Note: the PDK is modified. The flow below ran on IHP SG13G2 with a modified .lib file, in which the cells' delays, pin capacitances and power were randomly rescaled. The results are therefore not those of the original IHP SG13G2. The other PDK files (.lef, .gds, wire RC) are unchanged.

==> config.mk <==
export PLATFORM = ihp-sg13g2
export DESIGN_NAME = int_ctrl
export DESIGN_NICKNAME = d
export VERILOG_FILES = /design/src/rtl/int_ctrl.sv
export SDC_FILE = /design/constraint.sdc
export NUM_CORES = 1
export LEC_CHECK = 0
export ABC_AREA = 1
export ABC_CLOCK_PERIOD_IN_PS = 1000
export BUFFER_PORTS_ARGS = -buffer_cell sg13g2_buf_2
export CORE_UTILIZATION = 45
export DETAILED_ROUTE_END_ITERATION = 10
export LIB_FILES = /design/modified/sg13g2_stdcell_typ_1p20V_25C.lib
export MAX_ROUTING_LAYER = Metal4
export PLACE_DENSITY = 0.73
export SETUP_SLACK_MARGIN = 0.1
export SKIP_LAST_GASP = 1
export SLEW_MARGIN = 20
export SYNTH_ARGS = -nofsm -noshare
export SYNTH_HDL_FRONTEND = slang
export SYNTH_SLANG_ARGS = --single-unit
==> constraint.sdc <==
create_clock -name clk -period 1 [get_ports clk]
set_input_delay 0.2 -clock clk [delete_from_list [all_inputs] [get_ports clk]]
set_output_delay 0.2 -clock clk [all_outputs]
set_load 0.005 [all_outputs]
==> src/rtl/int_ctrl.sv <==
// Interrupt controller: synchronises external requests, injects an INT marker,
// follows the memory-stage PC/flags push, fetches the ISR vector and redirects the PC.
module int_ctrl #(
   parameter logic [31:0] VEC_ADDR    = 32'd2,
   parameter int          MEM_TIMEOUT = 8
) (
   input  logic        clk,
   input  logic        reset,
   input  logic        INT_req_in,
   input  logic        issue_ok_in,
   output logic        INT_out,
   input  logic        mem_int_in,
   input  logic        mem_stall_in,
   input  logic        rti_retire_in,
   output logic        vec_rd_out,
   output logic [31:0] vec_addr_out,
   input  logic [15:0] vec_data_in,
   output logic        PC_load_out,
   output logic [31:0] PC_val_out,
   output logic        busy_out,
   output logic        lost_out,
   output logic        err_out
);

   localparam logic [7:0] TIMEOUT_INIT = 8'(MEM_TIMEOUT);

   typedef enum logic [2:0] {IDLE, WAIT_MEM, PUSH, VEC_HI, VEC_LO, LOAD} state_t;

   state_t      state, state_nxt;
   logic        req_s1, req_s2, req_d;
   logic        req_edge;
   logic        pending, in_service;
   logic [7:0]  cnt, cnt_nxt;
   logic [15:0] hi, lo;
   logic        issue, err_set, svc_set;

   assign req_edge = req_s2 & ~req_d;
   assign busy_out = (state != IDLE) | in_service;

   always_comb begin
      state_nxt    = state;
      cnt_nxt      = cnt;
      INT_out      = 1'b0;
      vec_rd_out   = 1'b0;
      vec_addr_out = 32'd0;
      PC_load_out  = 1'b0;
      PC_val_out   = 32'd0;
      issue        = 1'b0;
      err_set      = 1'b0;
      svc_set      = 1'b0;
      case (state)
         IDLE: begin
            if (pending && !in_service && issue_ok_in) begin
               INT_out   = 1'b1;
               issue     = 1'b1;
               cnt_nxt   = TIMEOUT_INIT;
               state_nxt = WAIT_MEM;
            end
         end
         WAIT_MEM: begin
            if (mem_int_in) begin
               state_nxt = PUSH;
            end else begin
               cnt_nxt = cnt - 8'd1;
               // Counter reaching zero on this decrement ends the wait.
               if (cnt <= 8'd1) begin
                  err_set   = 1'b1;
                  state_nxt = IDLE;
               end
            end
         end
         PUSH: begin
            if (!mem_int_in) begin
               err_set   = 1'b1;
               state_nxt = IDLE;
            end else if (mem_stall_in) begin
               state_nxt = VEC_HI;
            end
         end
         VEC_HI: begin
            vec_rd_out   = 1'b1;
            vec_addr_out = VEC_ADDR;
            state_nxt    = VEC_LO;
         end
         VEC_LO: begin
            vec_rd_out   = 1'b1;
            vec_addr_out = VEC_ADDR + 32'd1;
            state_nxt    = LOAD;
         end
         LOAD: begin
            PC_load_out = 1'b1;
            PC_val_out  = {hi, lo};
            svc_set     = 1'b1;
            state_nxt   = IDLE;
         end
         default: state_nxt = IDLE;
      endcase
   end

   always_ff @(posedge clk or negedge reset) begin
      if (!reset) begin
         state      <= IDLE;
         cnt        <= 8'd0;
         hi         <= 16'd0;
         lo         <= 16'd0;
         req_s1     <= 1'b0;
         req_s2     <= 1'b0;
         req_d      <= 1'b0;
         pending    <= 1'b0;
         in_service <= 1'b0;
         lost_out   <= 1'b0;
         err_out    <= 1'b0;
      end else begin
         state  <= state_nxt;
         cnt    <= cnt_nxt;
         req_s1 <= INT_req_in;
         req_s2 <= req_s1;
         req_d  <= req_s2;
         if (state == VEC_HI) hi <= vec_data_in;
         if (state == VEC_LO) lo <= vec_data_in;
         // A new edge wins over consumption so a back-to-back request is kept.
         if (req_edge) pending <= 1'b1;
         else if (issue) pending <= 1'b0;
         if (req_edge && pending && !issue) lost_out <= 1'b1;
         if (err_set) err_out <= 1'b1;
         if (svc_set) in_service <= 1'b1;
         else if (rti_retire_in) in_service <= 1'b0;
      end
   end

endmodule

==> ihp-sg13g2_excerpts/config.mk <==
# Excerpt of ihp-sg13g2/config.mk
# The design's config.mk overrides what is set with ?=.
export DONT_USE_CELLS += \
sg13g2_lgcp_1 \
sg13g2_sighold \
sg13g2_slgcp_1 \
sg13g2_dfrbp_2
export IO_PLACER_V ?= Metal2
export IO_PLACER_H ?= Metal3
export CORE_MARGIN ?= 17.5
export PLACE_DENSITY ?= 0.65
export MIN_ROUTING_LAYER    ?= Metal2
export MAX_ROUTING_LAYER    ?= Metal5
==> ihp-sg13g2_excerpts/tech.lef <==
# Excerpt of ihp-sg13g2/lef/sg13g2_tech.lef
LAYER Metal1
  TYPE ROUTING ;
  DIRECTION HORIZONTAL ;
  PITCH 0.42 ;
  WIDTH 0.16 ;
END Metal1
LAYER Metal2
  TYPE ROUTING ;
  DIRECTION VERTICAL ;
  PITCH 0.48 ;
  WIDTH 0.20 ;
END Metal2
LAYER Metal3
  TYPE ROUTING ;
  DIRECTION HORIZONTAL ;
  PITCH 0.42 ;
  WIDTH 0.20 ;
END Metal3
LAYER Metal4
  TYPE ROUTING ;
  DIRECTION VERTICAL ;
  PITCH 0.48 ;
  WIDTH 0.20 ;
END Metal4
LAYER Metal5
  TYPE ROUTING ;
  DIRECTION HORIZONTAL ;
  PITCH 0.42 ;
  WIDTH 0.20 ;
END Metal5
# Excerpt of ihp-sg13g2/lef/sg13g2_stdcell.lef
SITE CoreSite
  CLASS CORE ;
  SIZE 0.48 BY 3.78 ;
END CoreSite
==> ihp-sg13g2_excerpts/setRC.tcl <==
# Excerpt of ihp-sg13g2/setRC.tcl
# kohm/um and pF/um, for estimates until the routed wires are extracted.
set_layer_rc -layer Metal2 -resistance 2.53519E-03 -capacitance 1.69121E-04
set_layer_rc -layer Metal3 -resistance 1.54329E-03 -capacitance 1.82832E-04
set_layer_rc -layer Metal4 -resistance 6.31424E-04 -capacitance 1.66454E-04
set_layer_rc -layer Metal5 -resistance 6.84051E-04 -capacitance 8.57431E-05
set_wire_rc -signal -resistance 2.07259E-03 -capacitance 1.73072E-04
set_wire_rc -clock -resistance 2.48603E-03 -capacitance 1.44812E-04
==> ihp-sg13g2_excerpts/modified/cells.lib <==
/* modified .lib: these are not the original PDK's values */
/* An excerpt, not the whole library; the values are the modified ones that the flow read. It holds,
   for a selection of cell families, the type with the most total area after synthesis of run 1. It
   also covers part of the worst setup path after layout of run 1. Some of that path's arcs have
   their delay table, with only the index points near the path's slews and loads. Where several
   tables fit an arc's edges, the slowest sets its delay; tables that set no delay on this path are
   left out. Further tables are examples, with their first few index points only. Everything else is
   left out. */
/* /design/modified/sg13g2_stdcell_typ_1p20V_25C.lib (modified) */
library (sg13g2_stdcell_typ_1p20V_25C) {
  delay_model : table_lookup;
  capacitive_load_unit (1,pf);
  leakage_power_unit : "1pW";
  time_unit : "1ns";
  voltage_unit : "1V";
  input_threshold_pct_fall : 50;
  input_threshold_pct_rise : 50;
  nom_voltage : 1.2;
  output_threshold_pct_fall : 50;
  output_threshold_pct_rise : 50;
  slew_lower_threshold_pct_fall : 20;
  slew_lower_threshold_pct_rise : 20;
  slew_upper_threshold_pct_fall : 80;
  slew_upper_threshold_pct_rise : 80;
  power_lut_template (POWER_7x7ds1) {
    variable_1 : input_transition_time;
    variable_2 : total_output_net_capacitance;
  }
  lu_table_template (TIMING_DELAY_7x7ds1) {
    variable_1 : input_net_transition;
    variable_2 : total_output_net_capacitance;
  }
  power_lut_template (passive_POWER_7x1ds1) {
    variable_1 : input_transition_time;
  }
  cell (sg13g2_a21oi_1) {
    area : 9.072;
    cell_leakage_power : 117.911;
    pin (Y) {
      direction : "output";
      function : "!((A1*A2)+B1)";
      timing () {
        related_pin : "A1";
        timing_sense : negative_unate;
        timing_type : combinational;
        cell_rise (TIMING_DELAY_7x7ds1) {
          index_1 ("0.0186, 0.0966");
          index_2 ("0.001, 0.0234");
          values ( \
            "0.0370591, 0.141175", \
            "0.0573918, 0.166818" \
          );
        }
      }
    }
    pin (A1) {
      direction : "input";
      capacitance : 0.0022303;
    }
    pin (A2) {
      direction : "input";
      capacitance : 0.00225662;
    }
    pin (B1) {
      direction : "input";
      capacitance : 0.00212993;
    }
  }
  cell (sg13g2_buf_1) {
    area : 7.2576;
    cell_leakage_power : 186.436;
    pin (X) {
      direction : "output";
      function : "A";
      timing () {
        related_pin : "A";
        timing_sense : positive_unate;
        timing_type : combinational;
        cell_fall (TIMING_DELAY_7x7ds1) {
          index_1 ("0.0186, 0.0966");
          index_2 ("0.001, 0.0234, 0.039");
          values ( \
            "0.0574411, 0.117601, 0.155624", \
            "0.0931746, 0.154928, 0.193023" \
          );
        }
      }
    }
    pin (A) {
      direction : "input";
      capacitance : 0.00183335;
    }
  }
  cell (sg13g2_buf_2) {
    area : 9.072;
    pin (X) {
      direction : "output";
      function : "A";
      timing () {
        related_pin : "A";
        timing_sense : positive_unate;
        timing_type : combinational;
        cell_fall (TIMING_DELAY_7x7ds1) {
          index_1 ("0.0186, 0.0966, 0.174");
          index_2 ("0.001, 0.0468");
          values ( \
            "0.066542, 0.133599", \
            "0.106088, 0.174562", \
            "0.132088, 0.202639" \
          );
        }
      }
    }
    pin (A) {
      direction : "input";
      capacitance : 0.0021216;
    }
  }
  cell (sg13g2_dfrbpq_1) {
    area : 48.9888;
    cell_leakage_power : 1026.14;
    pin (Q) {
      direction : "output";
      function : "IQ";
    }
    pin (CLK) {
      direction : "input";
      capacitance : 0.00304665;
      internal_power () {
        rise_power (passive_POWER_7x1ds1) {
          index_1 ("0.0186, 0.0966, 0.174");
          values ( \
            "0.0111573, 0.0107671, 0.0107938" \
          );
        }
      }
    }
    pin (D) {
      direction : "input";
      capacitance : 0.00156158;
    }
    pin (RESET_B) {
      direction : "input";
      capacitance : 0.00559533;
    }
    ff (IQ,IQN) {
      clear : "RESET_B'";
      clocked_on : "CLK";
      next_state : "D";
    }
  }
  cell (sg13g2_dfrbpq_2) {
    area : 50.8032;
    pin (Q) {
      direction : "output";
      function : "IQ";
      timing () {
        related_pin : "CLK";
        timing_sense : non_unate;
        timing_type : rising_edge;
        cell_fall (TIMING_DELAY_7x7ds1) {
          index_1 ("0.0186, 0.0966");
          index_2 ("0.001, 0.0468, 0.078");
          values ( \
            "0.198487, 0.272711, 0.314431", \
            "0.243204, 0.317342, 0.359107" \
          );
        }
      }
    }
    pin (CLK) {
      direction : "input";
      capacitance : 0.00305697;
    }
    pin (D) {
      direction : "input";
      capacitance : 0.00156561;
    }
    pin (RESET_B) {
      direction : "input";
      capacitance : 0.00564379;
    }
    ff (IQ,IQN) {
      clear : "RESET_B'";
      clocked_on : "CLK";
      next_state : "D";
    }
  }
  cell (sg13g2_inv_1) {
    area : 5.4432;
    cell_leakage_power : 68.6735;
    pin (Y) {
      direction : "output";
      function : "!(A)";
      internal_power () {
        related_pin : "A";
        rise_power (POWER_7x7ds1) {
          index_1 ("0.0186, 0.0966");
          index_2 ("0.001, 0.0234, 0.039");
          values ( \
            "0.00156392, 0.00201111, 0.00200496", \
            "0.00156346, 0.00176218, 0.00184114" \
          );
        }
      }
    }
    pin (A) {
      direction : "input";
      capacitance : 0.00266673;
    }
  }
  cell (sg13g2_inv_4) {
    area : 10.8864;
    pin (Y) {
      direction : "output";
      function : "!(A)";
      timing () {
        related_pin : "A";
        timing_sense : negative_unate;
        timing_type : combinational;
        cell_rise (TIMING_DELAY_7x7ds1) {
          index_1 ("0.0186, 0.0966");
          index_2 ("0.001, 0.0936, 0.156");
          values ( \
            "0.0138693, 0.07006, 0.106087", \
            "0.0257848, 0.105264, 0.142685" \
          );
        }
      }
    }
    pin (A) {
      direction : "input";
      capacitance : 0.0104356;
    }
  }
  cell (sg13g2_nand2_1) {
    area : 7.2576;
    cell_leakage_power : 121.868;
    pin (Y) {
      direction : "output";
      function : "!(A*B)";
      internal_power () {
        related_pin : "B";
        rise_power (POWER_7x7ds1) {
          index_1 ("0.0186, 0.0966");
          index_2 ("0.001, 0.0234, 0.039");
          values ( \
            "0.00199488, 0.00214576, 0.00212052", \
            "0.00183887, 0.00200654, 0.00201186" \
          );
        }
      }
    }
    pin (A) {
      direction : "input";
      capacitance : 0.00256848;
    }
    pin (B) {
      direction : "input";
      capacitance : 0.00265053;
    }
  }
  cell (sg13g2_nand3_1) {
    area : 9.072;
    pin (Y) {
      direction : "output";
      function : "!(A*B*C)";
      timing () {
        related_pin : "C";
        timing_sense : negative_unate;
        timing_type : combinational;
        cell_fall (TIMING_DELAY_7x7ds1) {
          index_1 ("0.0186, 0.0966");
          index_2 ("0.001, 0.0234");
          values ( \
            "0.0571511, 0.192513", \
            "0.0828929, 0.223763" \
          );
        }
      }
    }
    pin (A) {
      direction : "input";
      capacitance : 0.002563;
    }
    pin (B) {
      direction : "input";
      capacitance : 0.00267845;
    }
    pin (C) {
      direction : "input";
      capacitance : 0.00265146;
    }
  }
  cell (sg13g2_nor2_1) {
    area : 7.2576;
    cell_leakage_power : 150.921;
    pin (Y) {
      direction : "output";
      function : "!(A+B)";
      timing () {
        related_pin : "A";
        timing_sense : negative_unate;
        timing_type : combinational;
        cell_rise (TIMING_DELAY_7x7ds1) {
          index_1 ("0.0186, 0.0966");
          index_2 ("0.001, 0.0234");
          values ( \
            "0.0612439, 0.252459", \
            "0.0957915, 0.297898" \
          );
        }
      }
    }
    pin (A) {
      direction : "input";
      capacitance : 0.00325353;
    }
    pin (B) {
      direction : "input";
      capacitance : 0.00312339;
    }
  }
  cell (sg13g2_o21ai_1) {
    area : 9.072;
    cell_leakage_power : 226.686;
    pin (Y) {
      direction : "output";
      function : "!((A1+A2)*B1)";
      timing () {
        related_pin : "B1";
        timing_sense : negative_unate;
        timing_type : combinational;
        when : "(!A1 * A2)";
        cell_rise (TIMING_DELAY_7x7ds1) {
          index_1 ("0.0186, 0.0966, 0.174");
          index_2 ("0.001, 0.0234");
          values ( \
            "0.0243765, 0.0965926", \
            "0.0464926, 0.136948", \
            "0.0581364, 0.170609" \
          );
        }
      }
    }
    pin (A1) {
      direction : "input";
      capacitance : 0.00377614;
    }
    pin (A2) {
      direction : "input";
      capacitance : 0.00374147;
    }
    pin (B1) {
      direction : "input";
      capacitance : 0.00359479;
    }
  }
  cell (sg13g2_or2_1) {
    area : 9.072;
    cell_leakage_power : 120.64;
    pin (X) {
      direction : "output";
      function : "(A+B)";
      timing () {
        related_pin : "A";
        timing_sense : positive_unate;
        timing_type : combinational;
        cell_rise (TIMING_DELAY_7x7ds1) {
          index_1 ("0.0186, 0.0966");
          index_2 ("0.001, 0.0234, 0.039");
          values ( \
            "0.077786, 0.168831, 0.228768", \
            "0.129072, 0.220839, 0.280849" \
          );
        }
      }
    }
    pin (A) {
      direction : "input";
      capacitance : 0.00266625;
    }
    pin (B) {
      direction : "input";
      capacitance : 0.00248089;
    }
  }
  cell (sg13g2_tielo) {
    area : 7.2576;
    cell_leakage_power : 60.7404;
    pin (L_LO) {
      direction : "output";
      function : "0";
    }
  }
}
# results with the modified .lib
# --- Yosys cells after proc, flatten, opt, wreduce, memory -nomap -nowiden ---
# Cells that the tools add are included.
totals:
  register_bits: 50
  inputBits: 23
  word_cells: 62
op_classes:
  n_addsub: 1
  magnitude_cmp: 1
  eq_ne: 9
  muxes: 23
  n_bitwise: 3
  n_reduce_logical: 14
ops:
  columns: ["operator", "n"]
  rows:
  - ["$mux 32", 1]
  - ["$mux 8", 2]
  - ["$pmux 8 s2", 1]
  - ["$mux 3", 5]
  - ["$pmux 3 s5", 1]
  - ["$mux 1", 11]
  - ["$le 8x1->1 const B", 1]
  - ["$sub 8x1->8 const B", 1]
  - ["$eq 3x2->1 const B", 2]
  - ["$eq 3x3->1 const B", 2]
  - ["$ne 3x3->1 const B", 2]
  - ["$reduce_and 3->1", 2]
  - ["$reduce_bool 2->1", 3]
  - ["$logic_and 1x1->1", 4]
  - ["$ne 2x2->1 const B", 2]
  - ["$pmux 2 s2", 1]
  - ["$eq 3x1->1 const B", 1]
  - ["$logic_not 3->1", 1]
  - ["$reduce_bool 3->1", 1]
  - ["$logic_not 1->1", 2]
  - ["$pmux 1 s2", 1]
  - ["$reduce_or 2->1", 1]
  - ["$and 1x1->1", 1]
  - ["$not 1->1", 1]
  - ["$or 1x1->1", 1]

# --- Logic depth before layout (Yosys ltp) ---
# Gate-level depths: netlist of run 1.
logic_depth:
  depth_word: 7
  depth_mapped: 9
  ltp_nobuf: 9

# --- Worst setup path after synthesis of run 1 ---
# OpenSTA, ideal clock, no wires.
synth_timing:
  path_type: "register to output"
  start: "register state[2]"
  end: "output vec_addr_out[1]"
  arrival_ns: 0.749
  t_required_ns: 0.800
  setup_slack_ns: 0.051
  stages_incl_launch_ff: 7
  path_cell_list: "dfrbpq_1 inv_2 nand3_1 buf_2 buf_1 nand2_1 buf_1"
synth_via:
  elab_chain_cells: 2
  word_cells_on_any_way: 3
  cone_classes: "eq/ne: 2; mux: 1"
synth_rtl:
  columns: ["element", "line", "text"]
  rows:
  - ["start: declaration", "29", "state_t state, state_nxt;"]
  - ["start signal: assignment", "114", "state <= state_nxt;"]
  - ["$eq 3x3->1 / $eq 3x2->1 (equally long branches)", "51", "case (state)"]
  - ["$pmux 2 s2 *", "51", null]
  - ["end: declaration", "16", "output logic [31:0] vec_addr_out,"]
# Mark *: on every way between the ends. The rest lies on a longest branch, timed or not.

# --- Worst setup path after layout of run 1 ---
layout_timing:
  start: "register state[1]"
  end: "register in_service"
layout_via:
  elab_chain_cells: 3
  word_cells_on_any_way: 4
  cone_classes: "eq/ne: 1; mux: 2; reduce/logical: 1"
layout_rtl:
  columns: ["element", "line", "text"]
  rows:
  - ["$eq 3x3->1 *", "51", null]
  - ["$mux 1 *", "51", null]
  - ["$mux 1 / $reduce_bool 2->1 (equally long branches)", null, null]
  - ["end signal: assignment", "110", "in_service <= 1'b0;"]
  - ["end signal: assignment", "126", "if (svc_set) in_service <= 1'b1;"]
  - ["end signal: assignment", "127", "else if (rti_retire_in) in_service <= 1'b0;"]
  - ["end: declaration", "32", "logic pending, in_service;"]
# Marked as above.
# A chain may end at the register's enable or synchronous reset.

# --- The excerpt's cells in the synthesized netlist of run 1 ---
synth_cells_by_type:
  columns: ["lib_cell", "n", "area_um2"]
  rows:
  - ["dfrbpq_1", 50, 2449.4]
  - ["nand2_1", 77, 558.8]
  - ["inv_1", 71, 386.5]
  - ["o21ai_1", 41, 372.0]
  - ["buf_1", 37, 268.5]
  - ["nand3_1", 16, 145.2]
  - ["a21oi_1", 8, 72.6]
  - ["buf_2", 5, 45.4]
  - ["inv_4", 3, 32.7]
  - ["nor2_1", 3, 21.8]
  - ["or2_1", 1, 9.1]
  - ["tielo", 1, 7.3]
  - ["other types (7)", 13, 128.7]
  - ["all cells", 326, 4497.8]

# --- Worst setup path after layout of run 1, arc by arc ---
# Loads are pin plus wire capacitance. Wire resistance can move a delay away from a plain table lookup.
layout_path_start:
  path_type: "register to register"
  launch_clk_at_ns: 0.2526
layout_path_arcs:
  columns: ["lib_cell", "pins", "edge_in_out", "input_wire_delay_ns", "in_slew_ns", "output_load_pF", "cell_delay_ns", "out_arrival_ns"]
  rows:
  - ["dfrbpq_2", "CLK -> Q", "rise -> fall", 0.0000, 0.0551, 0.0153, 0.2424, 0.4950]
  - ["inv_4", "A -> Y", "fall -> rise", 0.0002, 0.0433, 0.0101, 0.0238, 0.5190]
  - ["nand3_1", "C -> Y", "rise -> fall", 0.0001, 0.0182, 0.0080, 0.0996, 0.6187]
  - ["buf_1", "A -> X", "fall -> fall", 0.0000, 0.0945, 0.0084, 0.1124, 0.7312]
  - ["buf_1", "A -> X", "fall -> fall", 0.0001, 0.0399, 0.0045, 0.0767, 0.8080]
  - ["buf_1", "A -> X", "fall -> fall", 0.0000, 0.0266, 0.0045, 0.0706, 0.8786]
  - ["buf_1", "A -> X", "fall -> fall", 0.0000, 0.0262, 0.0025, 0.0650, 0.9436]
  - ["buf_1", "A -> X", "fall -> fall", 0.0000, 0.0203, 0.0071, 0.0747, 1.0183]
  - ["buf_2", "A -> X", "fall -> fall", 0.0001, 0.0340, 0.0083, 0.0850, 1.1034]
  - ["buf_1", "A -> X", "fall -> fall", 0.0001, 0.0283, 0.0031, 0.0674, 1.1710]
  - ["buf_1", "A -> X", "fall -> fall", 0.0000, 0.0220, 0.0044, 0.0682, 1.2392]
  - ["buf_1", "A -> X", "fall -> fall", 0.0000, 0.0258, 0.0043, 0.0696, 1.3089]
  - ["buf_1", "A -> X", "fall -> fall", 0.0000, 0.0255, 0.0053, 0.0722, 1.3812]
  - ["o21ai_1", "B1 -> Y", "fall -> rise", 0.0001, 0.0286, 0.0028, 0.0332, 1.4144]
layout_capture:
  arrival_ns: 1.4144
  t_required_ns: 1.1112
  setup_slack_ns: -0.3032

# results with the modified .lib
==> metrics.md, run 1 <==
| Metric | Value |
|---|---|
| Status | complete, but fails checks |
| Failing checks | negative setup slack |
| Lkg Pwr | 332 nW |
| Hold WS | 0.0448 ns |
| Die width | 135 um |
| Share of layout cells above drive strength 1 | 38.8% |
| # diodes | 0 |
| Avg WL per Cell | 21.5 um |
| Die H | 135 um |
| Nets@finish | 498 |
| Type of origin of the critical path | flip-flop |
| Row cnt | 26 |
| Metal4 wire length | 444 um |
| Global-route wire length before repair | 14600 um |
| Arr. time, crit path | 1.41 ns |
| Number of placed cells counting well taps | 419 |
| Routed length on Metal2 | 5870 um |
| Synth top area cells | dfrbpq_1, nand2_1, inv_1, o21ai_1, buf_1 |
| Area share of the leading cell type in the synthesized netlist | 54.5% |
| Tap Cells | 0 |
| Clock Latency Late Sink | 0.25 ns |
| Final instance area | 6690 sq um |
| Seq cells post-synth | 50 |
| Area of the multi-input gates | 1430 sq um |
| Worst Hold Class | input port to flip-flop |
| Io pins | 93 |
| Final core occ | 68.5% |
| CTS tree | done |
| FILL cells | 449 |
| ANT nets after route | 0 |
| RePlAce Congestion | 0.671 |
| Clk_skew | 0.00771 ns |
| Max-slew headroom | 90.5% |
| Seq/Total Area, Yosys | 54.5% |
| IO Port Bufs | 62 |
| Power per cell area | 1180 nW/um^2 |
| Synth Instances | 326 |
| Final max-slew violation count | 0 |
| Clock tree buffer depth | 2 |
| Max Cap Violations | 0 |
| Number of global-route vias before repair | 2355 |
| WS Path Type | flip-flop to flip-flop |
| Syn. warnings | 1 |
| Initial Util | 46.1% |
| DR vias | 2382 |
| Post-DP Area | 5300 sq um |
| Synth Cell Area | 4500 sq um |
| Leading area contributor after synthesis | dfrbpq_1 |
| Setup ws final | -0.303 ns |
| Total Routed Length | 10300 um |
| Global Route Usage Sum | 10.1% |
| Clk root buf | buf_4 |
| Fmax | 767 MHz |
| Final period util | 130% |
| Largest net degree at the start of global routing | 9 |
| Core area | 9770 sq um |
| Drc violations | 0 |
| RSZ-0062 raised after global routing | true |
| Final setup viols | 82 |
| Fin cells | 479 |
| Worst-margin pin slew | 0.237 ns |
| Fin crit period | 1.30 ns |
| Area delta synth->final | 48.7% |
| DP Wirelength | 6940 um |
| Cts bufs inserted | 9 |
| Fin. Hold Viols | 0 |
| H-Tree Depth | 3 |
| CTS Sinks | 50 |
| Critical Path RT | 1.11 ns |
| Count of different cell masters after synthesis | 19 |
| Avg Cell Area, Syn | 13.8 sq um |
| CP Capture Type | flip-flop |
| DR pass1 iterations | 4 |
| Routed Metal3 length | 3990 um |
| Initial DRC Count | 139 |
| Die area | 18200 sq um |
| Setup_tns | -12.54 ns |
| Worst vdd ir | 0.0156 V |
| Initial antenna violation count | 0 |
| Max-fanout violation count | 0 |
| Uppermost layer routed | Metal4 |
| CP Max Fanout | 3 |
| Vias/cell | 4.97 |
| Global route total overflow | 0 |
| Reg area | 2450 sq um |
| Clk pin slew, worst setup/hold paths | 0.06 ns |
## state kept, by name, summed over array words and instances, names as in the netlist, 3 cells and up
register / cells
lo: 16
state: 3
hi: 16
cnt: 8
## logic make-up after synthesis
| kind of cell | count (synthesis) | synth area share (%) |
|---|---|---|
| buffers and inverters | 120 | 16.9 |
| AND/OR/NAND/NOR | 103 | 17.7 |
| AO/OA/AOI/OAI | 52 | 10.7 |
| flip-flops | 50 | 54.5 |
| other | 1 | 0.161 |
## layout by cell type, fill, tap and decap left out, drive strengths merged
| cell type | instances |
|---|---|
| nand3 | 16 |
| nand2b | 3 |
| o21ai | 41 |
| buf | 166 |
| nor2 | 3 |
| inv | 78 |
| a22oi | 2 |
| dfrbpq | 50 |
| a21oi | 8 |
| nor3 | 1 |
| nand2 | 79 |
| a221oi | 1 |
| tielo | 30 |
| or2 | 1 |
## through the flow
| stage | total power, mW | setup slack (ns) |
|---|---|---|
| 6_report | 7.92 | -0.303 |
| 5_1_grt | 8.34 | -0.399 |
| 4_1_cts | 7.41 | -0.190 |
| 3_5_place_dp | 5.93 | -0.0264 |
| 3_3_place_gp | 5.86 | 0.0267 |
| 2_1_floorplan | 5.26 | 0.101 |
## cells in the mapped netlist
master    instances
nand2b_2          1
nand2_2           2
or2_1             1
buf_1            37
nand2_1          77
dfrbpq_1         50
a221oi_1          1
inv_1            71
buf_2             5
a21oi_1           8
nor3_1            1
nand3_1          16
inv_2             4
inv_4             3
nor2_1            3
tielo             1
o21ai_1          41
nand2b_1          2
a22oi_1           2
## layer usage
layer | vias up | track usage [%]
Metal5 | - | -
Metal2 | 1041 | 19.0
Metal3 | 74 | 10.7
Metal1 | 1267 | -
Metal4 | 0 | 0.208
## worst max-delay path, cell delays in order, from the launching register on
cell and delay, ns:
dfrbpq_2 0.24, inv_4 0.02, nand3_1 0.10, buf_1 0.11, buf_1 0.08, buf_1 0.07
buf_1 0.06, buf_1 0.07, buf_2 0.09, buf_1 0.07, buf_1 0.07, buf_1 0.07
buf_1 0.07, o21ai_1 0.03
## power by group
part,total [mW],internal [mW],switching (mW)
registers,4.26,3.92,0.340
logic,2.73,1.40,1.32
clock network,0.936,0.480,0.456
## path summary, 6_finish.rpt
check                      startpoint         end  slack [ns]  cells after the start
hold reg to reg                req_s1      req_s2        0.24                      0
hold / removal             INT_req_in      req_s1        0.04                      1
min in group asynchronous       reset      cnt[7]        0.20                      1
setup reg to reg             state[1]  in_service       -0.30                     13
setup / recovery             state[1]  in_service       -0.30                     13
max in group asynchronous       reset       lo[6]        0.43                      3
## area by class of cell
| class | count | area share (%) |
|---|---|---|
| sequential | 50 | 36.7 |
| timing repair buffer | 151 | 28.1 |
| multi-input combinational | 155 | 21.4 |
| inverter | 78 | 7.33 |
| clock buffer | 15 | 3.26 |
| tie | 30 | 3.26 |
## what timing repair did
action                     4_1_cts  5_1_grt
pin swaps                        4       12
gates resized for setup         67       67
setup endpoints to repair       65       84
setup buffers                   35       10
hold buffers                     0        0
(Power assumes the default switching activity.)
==> run 2: changes to the inputs <==
ABC_CLOCK_PERIOD_IN_PS = 1700   (was 1000)
clock period = 1.7 ns   (was 1 ns; I/O delays follow)
# results with the modified .lib
==> run 2 against run 1 <==
The flow now finishes without violations. Combinational power decreased by 66%. Sequential power fell by 42%. Sequential share of layout area increased by 9.2 points. Non-clock buffer count shrank 67. Clock-buffer cell count unchanged. Clock skew is 0.0029 ns lower. Hold slack gained 0.14 ns. Critical path type is now flip-flop to output pin. Largest cell class unchanged. Largest power group unchanged. Highest routed layer unchanged.
==> metrics.md, run 2 (synthesis gave the netlist of run 1 again) <==
| Metric | Value |
|---|---|
| Clk_skew | 0.00476 ns (-0.00295 ns) |
| Status | finished clean |
| CP Capture Type | output pin |
| Post-CTS Setup Inserts | 0 (-100%) |
| DP Wirelength | 6870 um (-0.95%) |
| Max-slew headroom | 89.1% (-1.4 points) |
| IO Port Bufs | 62 (unchanged) |
| Cts bufs inserted | 9 (unchanged) |
| ANT nets after route | 0 (unchanged) |
| Avg WL per Cell | 20.1 um (-6.3%) |
| WS Path Type | flip-flop to output pin |
| Tap Cells | 0 (unchanged) |
| Global-route wire length before repair | 12900 um (-11%) |
| Core area | 9770 sq um (unchanged) |
| Hold Path Depth | 1 (unchanged) |
| Global route total overflow | 0 (unchanged) |
| Share of layout cells above drive strength 1 | 21.8% (-17 points) |
| Setup_tns | 0 ns (+12.54 ns) |
| Lkg Pwr | 358 nW (+7.9%) |
| Global Route Usage Sum | 8.90% (-1.1 points) |
| R2R Setup Slk | 0.51 ns (+0.81 ns) |
| Max-fanout violation count | 0 (unchanged) |
| Number of global-route vias before repair | 2043 (-13%) |
| RSZ-0062 raised after global routing | false |
| Final max-slew violation count | 0 (unchanged) |
| Clock tree buffer depth | 2 (unchanged) |
| DR vias | 2007 (-16%) |
| FILL cells | 580 (+29%) |
| Die area | 18200 sq um (unchanged) |
| Max Cap Violations | 0 (unchanged) |
| Initial Util | 46.1% (unchanged) |
| FF-to-FF path depth | 5 (-8) |
| R2R Path End | lo[2] |
| Row cnt | 26 (unchanged) |
| Initial antenna violation count | 0 (unchanged) |
| Fin crit period | 1.46 ns |
| Largest net degree at the start of global routing | 9 (unchanged) |
| Worst vdd ir | 0.00691 V (-56%) |
| Drc violations | 0 (unchanged) |
| Type of origin of the critical path | flip-flop |
| Nets@finish | 431 (-13%) |
| H-Tree Depth | 3 (unchanged) |
| Clock Latency Late Sink | 0.25 ns (about the same) |
| Final setup viols | 0 (-100%) |
| CTS Sinks | 50 (unchanged) |
| Total Routed Length | 8300 um (-19%) |
| Io pins | 93 (unchanged) |
| CTS tree | done |
| Die width | 135 um (unchanged) |
| Top flop regs | hi x16, lo x16, cnt x8 |
| Critical Path RT | 1.36 ns (+0.25 ns) |
| CP Capture Point | PC_val_out[22] |
| Setup ws final | 0.244 ns (+0.548 ns) |
| Final core occ | 54.7% (-14 points) |
| Worst-margin pin slew | 0.272 ns (+0.0350 ns) |
| Worst Hold Class | input port to flip-flop |
| Total power draw | 3.94 mW (-50%) |
| CP Max Fanout | 8 (+5) |
| Power per cell area | 738 nW/um^2 (-38%) |
| Hold WS | 0.188 ns (+0.143 ns) |
| Arr. time, crit path | 1.12 ns (-0.29 ns) |
| Area delta synth->final | 18.7% |
| Reg-to-Reg Start | state[0] |
| Initial DRC Count | 143 (+2.9%) |
| Vias/cell | 4.87 (-2.0%) |
| RePlAce Congestion | 0.649 (-3.3%) |
| Most frequent cells in the layout | nand2_1, inv_1, buf_2 |
| Commonest non-fill, non-tap cell in the layout | nand2_1 |
| Die H | 135 um (unchanged) |
| Clk root buf | buf_4 |
| Pre-CTS WS | 0.473 ns (+0.499 ns) |
| # diodes | 0 (unchanged) |
| Fmax | 687 MHz |
| Final period util | 85.6% |
| DR pass1 iterations | 4 (unchanged) |
| Clk pin slew, worst setup/hold paths | 0.05 ns (about the same) |
| Fin. Hold Viols | 0 (unchanged) |
| Origin of the worst setup path | state[0] |
[run 2: layout make-up]
class / count / area [sq um] / share of cell area, %
Clock buffer: 15 / 218 / 4.08
Inverter: 78 / 448 / 8.39
Multi-Input combinational cell: 155 / 1280 / 24.0
Sequential cell: 50 / 2450 / 45.9
Tie cell: 30 / 218 / 4.08
Timing Repair Buffer: 84 / 728 / 13.6
[run 2: layer usage]
layer	share of wire (%)	routed length (um)	GRT usage (%)
Metal5	0	0	-
Metal4	0.98	81	0
Metal3	41	3430	9.13
Metal2	58	4790	17.5
[run 2: worst min path at each step]
stage / startpoint / end
CTS: INT_req_in / req_s1
finish: INT_req_in / req_s1
floorplan: req_s1 / req_s2
detailed placement: req_s1 / req_s2
global placement: req_s1 / req_s2
global route: INT_req_in / req_s1
[run 2: worst max-delay path, stage by stage (launching register included)]
cell and delay (ns):
dfrbpq_1 0.26, nand3_1 0.13, inv_1 0.10, buf_1 0.18
nand2_1 0.07, inv_1 0.04, buf_2 0.08
[run 2: stage by stage]
stage                     instances  cell area, sq um
after floorplan                 355              4710
after global placement          397              5120
after detailed placement        397              5120
after CTS                       412              5340
after global routing            412              5340
final                           412              5340
[run 2: report_power, final]
group,switching (mW),internal (mW)
Sequential,0.159,2.30
Combinational,0.572,0.366
Clock,0.260,0.283
Total,0.991,2.95
[run 2: what timing repair did]
item | 4_1_cts | 5_1_grt
resized for setup | 0 | 1
hold buffers | 0 | 0
setup endpoints to repair | 0 | 2
==> run 3: changes to the inputs <==
PLACE_DENSITY = 0.78   (was 0.73)
# results with the modified .lib
==> run 3 against run 2 <==
Sequential cell count unchanged. Clock power increased by 1%. Via count increased by 4.1%. Highest routed layer unchanged.
==> metrics.md, run 3 (synthesis gave the netlist of run 1 again) <==
| Metric | Value |
|---|---|
| Clock tree buffer depth | 2 (unchanged) |
| Most common cell on crit path | inv_1 |
| R2R Setup Slk | 0.50 ns (about the same) |
| Comb pwr share | 24.2% (+0.4 points) |
| Tap Cells | 0 (unchanged) |
| Io pins | 93 (unchanged) |
| Final max-slew violation count | 0 (unchanged) |
| Die width | 135 um (unchanged) |
| H-Tree Depth | 3 (unchanged) |
| Psw | 1.02 mW (+2.9%) |
| Hold Path Sink | req_s1 |
| DR pass1 iterations | 4 (unchanged) |
| Cell Chain, Critical Path | nand3_1 > inv_1 > buf_1 > nand2_1 > inv_1 > buf_2 |
| WS Path Type | flip-flop to output pin |
| Share of layout cells above drive strength 1 | 22.3% (+0.49 points) |
| Clock Latency Late Sink | 0.24 ns (about the same) |
| R2R Path End | lo[6] |
| Setup_tns | 0 ns (unchanged) |
| Lkg Pwr | 358 nW (about the same) |
| Top flop regs | hi x16, lo x16, cnt x8 |
| DP Wirelength | 7150 um (+4.1%) |
| Global-route wire length before repair | 13600 um (+5.2%) |
| RSZ-0062 raised after global routing | false |
| Initial DRC Count | 164 (+15%) |
| Area of the multi-input gates | 1280 sq um (unchanged) |
| Number of global-route vias before repair | 2121 (+3.8%) |
| Origin of the worst setup path | state[0] |
| Arr. time, crit path | 1.10 ns (-0.02 ns) |
| Final setup viols | 0 (unchanged) |
| CP Capture Type | output pin |
| Clock power frac | 13.8% (about the same) |
| Clk_skew | 0.00639 ns (+0.00163 ns) |
| Nets@finish | 431 (unchanged) |
| Critical Path RT | 1.36 ns (about the same) |
| Cell Int Power | 2.95 mW (about the same) |
| Initial Util | 46.1% (unchanged) |
| Worst Hold Class | input port to flip-flop |
| DR vias | 2089 (+4.1%) |
| Commonest non-fill, non-tap cell in the layout | nand2_1 |
| Most frequent cells in the layout | nand2_1, inv_1, buf_2 |
| Power per cell area | 743 nW/um^2 (+0.71%) |
| Die area | 18200 sq um (unchanged) |
| Die H | 135 um (unchanged) |
| Largest net degree at the start of global routing | 9 (unchanged) |
| CTS Sinks | 50 (unchanged) |
| FILL cells | 580 (unchanged) |
| Row cnt | 26 (unchanged) |
| Fin. Hold Viols | 0 (unchanged) |
| Initial antenna violation count | 0 (unchanged) |
| CTS tree | done |
| Worst vdd ir | 0.00725 V (+4.9%) |
| Max-slew headroom | 89.7% (+0.56 points) |
| Global route total overflow | 0 (unchanged) |
| Max-fanout violation count | 0 (unchanged) |
| Core area | 9770 sq um (unchanged) |
| CP max stage delay | 0.26 ns (about the same) |
| Worst path buffer plus inverter count | 4 (unchanged) |
| Global Route Usage Sum | 9.26% (+0.35 points) |
| Type of origin of the critical path | flip-flop |
| RePlAce Congestion | 0.659 (+1.6%) |
| Setup ws final | 0.257 ns (+0.0130 ns) |
| Reg power frac | 62.0% (-0.4 points) |
| Worst-margin pin slew | 0.258 ns (-0.0142 ns) |
| Clk root buf | buf_4 |
| Max Cap Violations | 0 (unchanged) |
| Pre-CTS WS | 0.474 ns (+0.00130 ns) |
| Avg WL per Cell | 21.3 um (+5.5%) |
| Final period util | 84.9% (-0.76 points) |
| Switch share | 25.7% (+0.54 points) |
| CP Max Fanout | 7 (-1) |
| Vias/cell | 5.07 (+4.1%) |
| Reg-to-Reg Start | state[0] |
| Fin crit period | 1.44 ns (-0.0130 ns) |
| Cts bufs inserted | 9 (unchanged) |
| CTS Hold Bufs | 0 (unchanged) |
| Slowest-stage cell, CP | dfrbpq_1 |
| Total Routed Length | 8760 um (+5.5%) |
| Clk pin slew, worst setup/hold paths | 0.05 ns (about the same) |
| # diodes | 0 (unchanged) |
| Worst Hold Launch | INT_req_in |
| Fmax | 693 MHz (+0.90%) |
| Family with the most delay on the worst path | buffers and inverters |
| Drc violations | 0 (unchanged) |
| Reg area | 2450 sq um (unchanged) |
| FF-to-FF path depth | 7 (+2) |
| Area delta synth->final | 18.8% (about the same) |
| IO Port Bufs | 62 (unchanged) |
| Status | finished clean |
| ANT nets after route | 0 (unchanged) |
| Hold WS | 0.192 ns (+0.00406 ns) |
| Hold Path Depth | 1 (unchanged) |
==> run 3: changes by cell type in the layout (fill, tap and decap cells not counted) <==
cell / previous run / this run
buf_1: 19 / 17
buf_2: 65 / 67
==> run 3: cell type report <==
| class | instances | share of cell area, % |
|---|---|---|
| Inverter | 78 | 8.39 |
| Sequential cell | 50 | 45.8 |
| Timing Repair Buffer | 84 | 13.7 |
| Multi-Input combinational cell | 155 | 23.9 |
| Tie cell | 30 | 4.07 |
| Clock buffer | 15 | 4.07 |
==> run 3: worst max path at each step <==
stage | to | cells past startpoint
after floorplan | vec_addr_out[1] | 6
after global placement | PC_val_out[27] | 6
after detailed placement | PC_val_out[12] | 6
after CTS | PC_val_out[12] | 6
after global routing | PC_val_out[20] | 6
final | PC_val_out[20] | 6
==> run 3: repair_timing <==
action                                  CTS  global route
endpoints found under the setup margin    0            12
setup buffers                             0             0
resized for setup                         0             3
==> run 3: power groups by stage <==
stage,Clock (mW),Sequential (mW),Combinational (mW)
4_1_cts,0.568,2.46,0.958
3_3_place_gp,0,2.48,0.897
2_1_floorplan,0,2.43,0.661
6_report,0.550,2.46,0.961
5_1_grt,0.610,2.50,1.11
3_5_place_dp,0,2.49,0.947
==> run 3: per-layer routing <==
layer   part of all wire, %  GRT usage [%]  wire, um
Metal2                   57           18.0      5010
Metal3                   41           9.56      3560
Metal4                  2.0          0.130       178
Metal5                    0              -         0
==> run 3: per-stage QoR <==
stage	util (%)	instance area (sq um)	total power, mW	instances
global route	54.7	5340	4.21	412
floorplan	-	4710	3.09	355
global placement	52.4	5120	3.38	397
finish	54.7	5340	3.97	412
detailed placement	52.4	5120	3.44	397
CTS	54.7	5340	3.99	412
